### config.mk
export PLATFORM = ihp-sg13g2
export DESIGN_NAME = mem_master
export DESIGN_NICKNAME = d
export VERILOG_FILES = /design/src/rtl/mem_master_pkg.sv /design/src/rtl/mem_master_timer.sv /design/src/rtl/mem_master.sv
export SDC_FILE = /design/constraint.sdc
export NUM_CORES = 1
export LEC_CHECK = 0
export BUFFER_PORTS_ARGS = -buffer_cell sg13g2_buf_2
export CORE_MARGIN = 20
export CORE_UTILIZATION = 52
export DETAILED_ROUTE_END_ITERATION = 7
export PLACE_DENSITY = 0.95
export SLEW_MARGIN = 25
export SYNTH_ARGS = -nofsm -noshare
export SYNTH_HDL_FRONTEND = slang
export SYNTH_SLANG_ARGS = --single-unit
### constraint.sdc
create_clock -name clk -period 2.1 [get_ports clk]
set_input_delay 0.315 -clock clk [delete_from_list [all_inputs] [get_ports clk]]
set_output_delay 0.315 -clock clk [all_outputs]
set_load 0.05 [all_outputs]
### src/rtl/mem_master_pkg.sv
// mem_master_pkg: shared state encoding, response status codes and stats width for mem_master.
package mem_master_pkg;
  typedef enum logic [1:0] {
    ST_IDLE   = 2'd0,
    ST_ACCESS = 2'd1,
    ST_DONE   = 2'd2
  } state_e;
  localparam logic [1:0] STS_OK      = 2'b00;
  localparam logic [1:0] STS_RANGE   = 2'b01;
  localparam logic [1:0] STS_TIMEOUT = 2'b10;
  localparam int STAT_W = 16;
endpackage

### src/rtl/mem_master_timer.sv
// mem_master_timer: access watchdog; expire is high on the TIMEOUT-th enabled cycle after clear.
module mem_master_timer #(
  parameter int TIMEOUT = 32
) (
  input  logic clk,
  input  logic reset,
  input  logic clear,
  input  logic en,
  output logic expire
);
  localparam int CW = (TIMEOUT > 2) ? $clog2(TIMEOUT) : 1;
  logic [CW-1:0] cnt_q, cnt_d;
  always_comb cnt_d = clear ? '0 : (en ? cnt_q + 1'b1 : cnt_q);
  always_ff @(posedge clk or negedge reset)
    if (!reset) cnt_q <= '0;
    else cnt_q <= cnt_d;
  assign expire = en && (cnt_q == CW'(TIMEOUT - 1));
endmodule

### src/rtl/mem_master.sv
// mem_master: one-at-a-time command engine driving the wr/rd memory bus with range check and timeout.
// Optional MEM_MASTER_STATS_EN adds saturating wr/rd/err completion counters.
module mem_master
  import mem_master_pkg::*;
#(
  parameter int ADDR_WIDTH = 8,
  parameter int DATA_WIDTH = 32,
  parameter int MEM_SIZE   = 16,
  parameter int TIMEOUT    = 32
) (
  input  logic                  clk,
  input  logic                  reset,
  input  logic                  cmd_valid,
  output logic                  cmd_ready,
  input  logic                  cmd_wr,
  input  logic [ADDR_WIDTH-1:0] cmd_addr,
  input  logic [DATA_WIDTH-1:0] cmd_wdata,
  output logic                  rsp_valid,
  input  logic                  rsp_ready,
  output logic [DATA_WIDTH-1:0] rsp_rdata,
  output logic [1:0]            rsp_status,
  output logic                  wr,
  output logic                  rd,
  output logic [ADDR_WIDTH-1:0] addr,
  output logic [DATA_WIDTH-1:0] wdata,
  input  logic [DATA_WIDTH-1:0] rdata,
`ifdef MEM_MASTER_STATS_EN
  output logic [STAT_W-1:0]     wr_count,
  output logic [STAT_W-1:0]     rd_count,
  output logic [STAT_W-1:0]     err_count,
`endif
  input  logic                  response
);
  state_e                state_q, state_d;
  logic                  cmd_ready_q, cmd_ready_d;
  logic                  wr_q, wr_d, rd_q, rd_d;
  logic [ADDR_WIDTH-1:0] addr_q, addr_d;
  logic [DATA_WIDTH-1:0] wdata_q, wdata_d;
  logic                  rsp_valid_q, rsp_valid_d;
  logic [DATA_WIDTH-1:0] rsp_rdata_q, rsp_rdata_d;
  logic [1:0]            rsp_status_q, rsp_status_d;
  logic                  expire, cmd_hs, rsp_hs, in_range, in_access;
  assign cmd_hs    = cmd_valid && cmd_ready_q;
  assign rsp_hs    = rsp_valid_q && rsp_ready;
  assign in_range  = 64'(cmd_addr) < 64'(MEM_SIZE);
  assign in_access = state_q == ST_ACCESS;
  mem_master_timer #(.TIMEOUT(TIMEOUT)) u_timer (
    .clk    (clk),
    .reset  (reset),
    .clear  (!in_access),
    .en     (in_access),
    .expire (expire)
  );
  always_comb begin
    state_d      = state_q;
    wr_d         = wr_q;
    rd_d         = rd_q;
    addr_d       = addr_q;
    wdata_d      = wdata_q;
    rsp_valid_d  = rsp_valid_q;
    rsp_rdata_d  = rsp_rdata_q;
    rsp_status_d = rsp_status_q;
    unique case (state_q)
      ST_IDLE:
        if (cmd_hs && in_range) begin
          state_d = ST_ACCESS;
          wr_d    = cmd_wr;
          rd_d    = !cmd_wr;
          addr_d  = cmd_addr;
          wdata_d = cmd_wdata;
        end else if (cmd_hs) begin
          state_d      = ST_DONE;
          rsp_valid_d  = 1'b1;
          rsp_rdata_d  = '0;
          rsp_status_d = STS_RANGE;
        end
      ST_ACCESS:
        // a response arriving on the expiry cycle still counts as success
        if (response || expire) begin
          state_d      = ST_DONE;
          wr_d         = 1'b0;
          rd_d         = 1'b0;
          rsp_valid_d  = 1'b1;
          rsp_rdata_d  = (response && rd_q) ? rdata : '0;
          rsp_status_d = response ? STS_OK : STS_TIMEOUT;
        end
      ST_DONE:
        if (rsp_hs) begin
          state_d     = ST_IDLE;
          rsp_valid_d = 1'b0;
        end
      default: state_d = ST_IDLE;
    endcase
    cmd_ready_d = state_d == ST_IDLE;
  end
  always_ff @(posedge clk or negedge reset)
    if (!reset) begin
      state_q      <= ST_IDLE;
      cmd_ready_q  <= 1'b0;
      wr_q         <= 1'b0;
      rd_q         <= 1'b0;
      addr_q       <= '0;
      wdata_q      <= '0;
      rsp_valid_q  <= 1'b0;
      rsp_rdata_q  <= '0;
      rsp_status_q <= STS_OK;
    end else begin
      state_q      <= state_d;
      cmd_ready_q  <= cmd_ready_d;
      wr_q         <= wr_d;
      rd_q         <= rd_d;
      addr_q       <= addr_d;
      wdata_q      <= wdata_d;
      rsp_valid_q  <= rsp_valid_d;
      rsp_rdata_q  <= rsp_rdata_d;
      rsp_status_q <= rsp_status_d;
    end
  assign cmd_ready  = cmd_ready_q;
  assign wr         = wr_q;
  assign rd         = rd_q;
  assign addr       = addr_q;
  assign wdata      = wdata_q;
  assign rsp_valid  = rsp_valid_q;
  assign rsp_rdata  = rsp_rdata_q;
  assign rsp_status = rsp_status_q;
`ifdef MEM_MASTER_STATS_EN
  logic [STAT_W-1:0] wr_count_q, wr_count_d, rd_count_q, rd_count_d, err_count_q, err_count_d;
  logic              ok_wr, ok_rd, err;
  assign ok_wr = in_access && response && wr_q;
  assign ok_rd = in_access && response && rd_q;
  assign err   = (in_access && !response && expire) || (state_q == ST_IDLE && cmd_hs && !in_range);
  always_comb begin
    wr_count_d  = wr_count_q + STAT_W'(ok_wr && wr_count_q != '1);
    rd_count_d  = rd_count_q + STAT_W'(ok_rd && rd_count_q != '1);
    err_count_d = err_count_q + STAT_W'(err && err_count_q != '1);
  end
  always_ff @(posedge clk or negedge reset)
    if (!reset) begin
      wr_count_q  <= '0;
      rd_count_q  <= '0;
      err_count_q <= '0;
    end else begin
      wr_count_q  <= wr_count_d;
      rd_count_q  <= rd_count_d;
      err_count_q <= err_count_d;
    end
  assign wr_count  = wr_count_q;
  assign rd_count  = rd_count_q;
  assign err_count = err_count_q;
`endif
endmodule
==> results of run 1 <==
## power by group
part / switching [mW] / total, mW / internal, mW
sequential: 0.114 / 2.73 / 2.62
combinational: 0.738 / 1.09 / 0.357
clock: 0.403 / 0.993 / 0.589
## cell families (layout without fill, tap and decap cells)
group | after synthesis | after routing | synth area share
flip-flops | 85 | 85 | 0.6635
AND/OR/NAND/NOR | 70 | 70 | 0.09280
buffers and inverters | 51 | 249 | 0.06013
AO/OA/AOI/OAI | 48 | 48 | 0.07025
multiplexers | 36 | 36 | 0.1041
XOR/XNOR | 4 | 4 | 0.009251
## sequential cells by signal (all words and copies together) (netlist names)
| signal | flops |
|---|---|
| rsp_status | 2 |
| wr | 1 |
| cmd_ready | 1 |
| rsp_rdata | 32 |
| u_timer.cnt_q | 5 |
| wdata | 32 |
| state_q | 2 |
| rsp_valid | 1 |
| rd | 1 |
| addr | 8 |
## through the flow
step / cells / hold slack [ns] / power (mW)
6_report: 492 / 0.1422 / 4.821
3_3_place_gp: 464 / 0.2638 / 3.825
2_1_floorplan: 294 / 0.2662 / 3.461
5_1_grt: 492 / 0.1136 / 4.967
3_5_place_dp: 464 / 0.2677 / 3.858
4_1_cts: 492 / 0.1264 / 4.848
## path summary, 6_finish.rpt
check,startpoint,endpoint,slack [ns],cells past startpoint
max,u_timer.cnt_q[0],rsp_rdata[13],0.61,6
min,rdata[1],rsp_rdata[1],0.14,3
max reg2reg,u_timer.cnt_q[0],rsp_rdata[13],0.61,6
min reg2reg,addr[5],addr[5],0.28,1
max in group asynchronous,reset,wdata[10],1.33,4
min in group asynchronous,reset,rsp_rdata[15],0.19,1
## worst reg2reg max path: cells and delay by family (launching register included)
family,cells,stage delay (ns)
AO/OA/AOI/OAI,3,0.54
buffers and inverters,2,0.46
flip-flops,1,0.21
AND/OR/NAND/NOR,1,0.16
## per-layer routing
metal / vias up / part of all wire / GRT usage / wire, um
Metal1: 1408 / - / - / -
Metal2: 1168 / 0.60 / 0.2517 / 8384
Metal3: 60 / 0.37 / 0.1075 / 5140
Metal4: 0 / 0.035 / 0 / 491
Metal5: - / 0 / 0 / 0
## cells in the mapped netlist
library cell  number  area (um2)
a21oi_1            5       45.36
a21o_1             1       12.70
nand3_1            3       27.22
nor2_1             8       58.06
xor2_1             2       29.03
buf_8              3       70.76
or2_1              1       9.072
nand4_1            1       10.89
mux2_1            36       653.2
nor4_2             1       21.77
buf_1              5       36.29
nand2b_2           1       14.52
buf_4              2       29.03
nor2b_1            3       27.22
and2_1             5       45.36
and3_1             2       25.40
buf_2              5       45.36
nor3_1             3       27.22
inv_1             36       196.0
xnor2_1            2       29.03
dfrbpq_1          85        4164
a22oi_1            1       10.85
o21ai_1           41       372.0
nand2b_1           2       18.14
or4_1              1       14.52
nand2_1           39       283.0
## area by class of cell
class / count / area share
clock buffers: 17 / 0.04794
multi-input cells: 158 / 0.2122
flip-flops and latches: 85 / 0.5093
clock inverters: 11 / 0.007324
inverters: 36 / 0.02397
repair buffers: 185 / 0.1993
==> impl_metrics.tcl, run 1 <==
set metrics [dict create \
    final_cell_mix "buf_2 (158), dfrbpq_1 (85), inv_1 (47), o21ai_1 (41), nand2_1 (39)" \
    grt_pass1_vias 2749 \
    area_growth_pct 30.27 \
    startpoint_type "register" \
    post-route-cell-area_um2 8176 \
    ys_types 26 \
    dpl.hpwl_um 11680 \
    crit_type "register to register" \
    drv_cap 0 \
    ys_seq_elements 85 \
    start_util 0.5418 \
    fin_crit_sh 0.7091 \
    num-fill-cells 511 \
    status "finished, violations left" \
    die_w_um 149.9 \
    p_leak_nw 272.5 \
    drc 0 \
    rsz0062_at_grt "no" \
    path_max_fanout 8 \
    first_iter_violations 109 \
    diodes 0 \
    portBuffers 155 \
    cp.arrival_ns 1.70 \
    postCtsHoldBufs 0 \
    hp-class "primary input to register" \
    clock-root-buffer "buf_4" \
    synth_cells 294 \
    gp_congestion 0.5203 \
    yosysSeqAreaShare 0.6635 \
    power_density_nw_per_um2 589.7 \
    dr.pass1.iters 4 \
    cpMaxStageDelayCell "o21ai_1" \
    slowest_delay_ns 0.30 \
    dieArea_um2 22460 \
    layout-drive-gt1-share 0.3598 \
    final.min_clock_period_ns 1.489 \
    dieHeight_um 149.9 \
    antenna_found_initial 0 \
    clock-sinks 85 \
    grtUsageTotal 0.08535 \
    drv_fanout 1 \
    clock_path_buffers 2 \
    violations "max-fanout violations" \
    synth_area_um2 6276 \
    syn_nets 372 \
    ctsResizeCount 0 \
    drv_slew 0 \
    final_common_cell "buf_2" \
    worst_ir_drop_vdd_v 0.005212 \
    tns_ns 0 \
    syn_avg_cell_area_um2 21.35 \
    regArea_um2 4164 \
    wire_per_inst_um 28.49 \
    vias 2636 \
    viasPerCell 5.358 \
    setup_ws_ns 0.6109 \
    place_ws_ns 0.5297 \
    fp.coreArea_um2 11580 \
    finalSetupViolations 0 \
    clk_latency_ns 0.33 \
    row_count 28 \
    crit_chain "and2_1, a21oi_1, o21ai_1, buf_1, buf_1, o21ai_1" \
    worst_pin_slew_ns 0.3200 \
    cts_setup_buffers 0 \
    nWellTaps 0 \
    endpoint_kind "register" \
    crit_buf_inv 2 \
    final_hold_viol_count 0 \
    multi_input_area_um2 1735 \
    crit_required_ns 2.31 \
    skew_ns 0.002847 \
    totalWireLength_um 14020 \
    fmax_mhz 671.5 \
    drtAntennaViolNets 0 \
    clkTransAtPathRegs_ns 0.03 \
    layout.nets 561 \
    utilization 0.7058 \
    h-tree-depth 4 \
    place_area_um2 7724 \
    cts_buffers 17 \
    cts_tree "done" \
    path_delay_family "compound AO/OA/AOI/OAI gates" \
    grt_pass1_wl_um 20570 \
    grt-ovfl-total 0 \
    yosys_warnings 1 \
    grt_start_max_net_pins 17 \
    slew_headroom 0.8724 \
    io_pins 156 \
]
Note: power is estimated with default switching activity, not from simulation.
==> run 2: changes to the inputs <==
CORE_UTILIZATION = 44   (was 52)
PLACE_DENSITY = 0.88   (was 0.95)
clock period = 1.27 ns   (was 2.1 ns; I/O delays follow)
==> run 2 against run 1 <==
Compared with the run above: the run still ends with max-fanout violations unresolved; clock-buffer cell count unchanged; die area increased by 13%; clock power increased by 68%; sequential cell count unchanged; global-route usage decreased by 0.91 points; maximum frequency increased by 27%.
==> impl_metrics.tcl, run 2 (synthesis results as in run 1) <==
set metrics [dict create \
    finalSetupViolations 0 \
    totalWireLength_um 14260 \
    fmax_mhz 852.6 \
    final_cell_mix "buf_2 (165), dfrbpq_1 (85), inv_1 (47), o21ai_1 (41), nand2_1 (39)" \
    io_pins 156 \
    clkTransAtPathRegs_ns 0.03 \
    multi_input_area_um2 1735 \
    row_count 30 \
    h-tree-depth 4 \
    grt-ovfl-total 0 \
    startpoint_type "register" \
    ctsResizeCount 0 \
    grt_start_max_net_pins 17 \
    wl_metal2_um 8148 \
    layout-drive-gt1-share 0.3800 \
    die_w_um 159.4 \
    worst_pin_slew_ns 0.2359 \
    cts_setup_buffers 0 \
    power_density_nw_per_um2 965.6 \
    tns_ns 0 \
    cpMostUsedCell "o21ai_1" \
    path_max_fanout 8 \
    grtUsageTotal 0.07622 \
    grt_pass1_wl_um 21390 \
    status "finished, violations left" \
    antenna_found_initial 0 \
    postCtsHoldBufs 0 \
    regArea_um2 4164 \
    gp_congestion 0.6073 \
    area_growth_pct 32.52 \
    clock-root-buffer "buf_4" \
    layout.nets 569 \
    cts_buffers 17 \
    crit_chain "and2_1, a21oi_1, o21ai_1, buf_8, buf_1, o21ai_1" \
    crit_required_ns 1.48 \
    fp.coreArea_um2 13500 \
    p_leak_nw 381.2 \
    drc 0 \
    num-fill-cells 682 \
    cpMaxStageDelayCell "dfrbpq_1" \
    clock_path_buffers 2 \
    drtAntennaViolNets 0 \
    slowest_delay_ns 0.21 \
    cts_tree "done" \
    fin_crit_sh 0.9235 \
    dr.pass1.iters 4 \
    final.min_clock_period_ns 1.173 \
    final_common_cell "buf_2" \
    dpl.hpwl_um 11520 \
    grt_pass1_vias 2955 \
    skew_ns 0.004021 \
    violations "max-fanout violations" \
    first_iter_violations 107 \
    final_hold_viol_count 0 \
    utilization 0.6161 \
    drv_cap 0 \
    viasPerCell 5.424 \
    wl_metal4_um 54 \
    dieHeight_um 159.4 \
    vias 2712 \
    dieArea_um2 25420 \
    slew_headroom 0.9059 \
    endpoint_kind "register" \
    clk_latency_ns 0.33 \
    crit_type "register to register" \
    drv_slew 0 \
    worst_ir_drop_vdd_v 0.01370 \
    routed-wl-metal3_um 6058 \
    cp.arrival_ns 1.38 \
    start_util 0.4649 \
    wire_per_inst_um 28.52 \
    rsz0062_at_grt "no" \
    portBuffers 155 \
    drv_fanout 1 \
    nWellTaps 0 \
    hp-class "primary input to register" \
    diodes 0 \
    clock-sinks 85 \
]
-- run 2: where the power goes --
part	switching, mW	internal [mW]
Sequential	0.195	4.33
Clock	0.697	0.975
Combinational	1.21	0.619
Total	2.11	5.93
-- run 2: layer usage --
metal,global-route usage,share of wire,vias to the layer above
Metal4,0,0.0038,0
Metal3,0.1194,0.42,24
Metal5,0,0,-
Metal1,-,-,1424
Metal2,0.1942,0.57,1264
-- run 2: area by class of cell --
| class | count | area share |
|---|---|---|
| clock buffers | 17 | 0.04712 |
| clock inverters | 11 | 0.007199 |
| inverters | 36 | 0.02356 |
| multi-input cells | 158 | 0.2086 |
| flip-flops and latches | 85 | 0.5007 |
| repair buffers | 193 | 0.2129 |
-- run 2: final timing paths --
path	start	end	slack, ns	cells past startpoint
hold reg to reg	addr[6]	addr[6]	0.27	1
max in group asynchronous	reset	wdata[27]	0.70	3
min in group asynchronous	reset	wdata[1]	0.12	1
hold / removal	rdata[20]	rsp_rdata[20]	0.02	3
setup reg to reg	u_timer.cnt_q[0]	rsp_rdata[5]	0.1	6
setup / recovery	u_timer.cnt_q[0]	rsp_rdata[5]	0.1	6
-- run 2: critical path: cells and delay by family (launching register included) --
kind / cells / cell delay [ns]
AO/OA/AOI/OAI: 3 / 0.38
buffers and inverters: 2 / 0.29
flip-flops: 1 / 0.21
AND/OR/NAND/NOR: 1 / 0.16
-- run 2: stage by stage --
step | worst slack, ns | hold WS, ns | power, mW | area, um2 | instances
floorplan | 0.1580 | 0.2662 | 5.722 | 6276 | 294
global placement | 0.05119 | 0.2671 | 6.359 | 7849 | 471
detailed placement | 0.004021 | 0.2636 | 6.421 | 7849 | 471
CTS | 0.09941 | 0.003430 | 8.090 | 8301 | 499
global route | 0.01952 | 0.007005 | 8.306 | 8317 | 500
finish | 0.09714 | 0.01674 | 8.031 | 8317 | 500
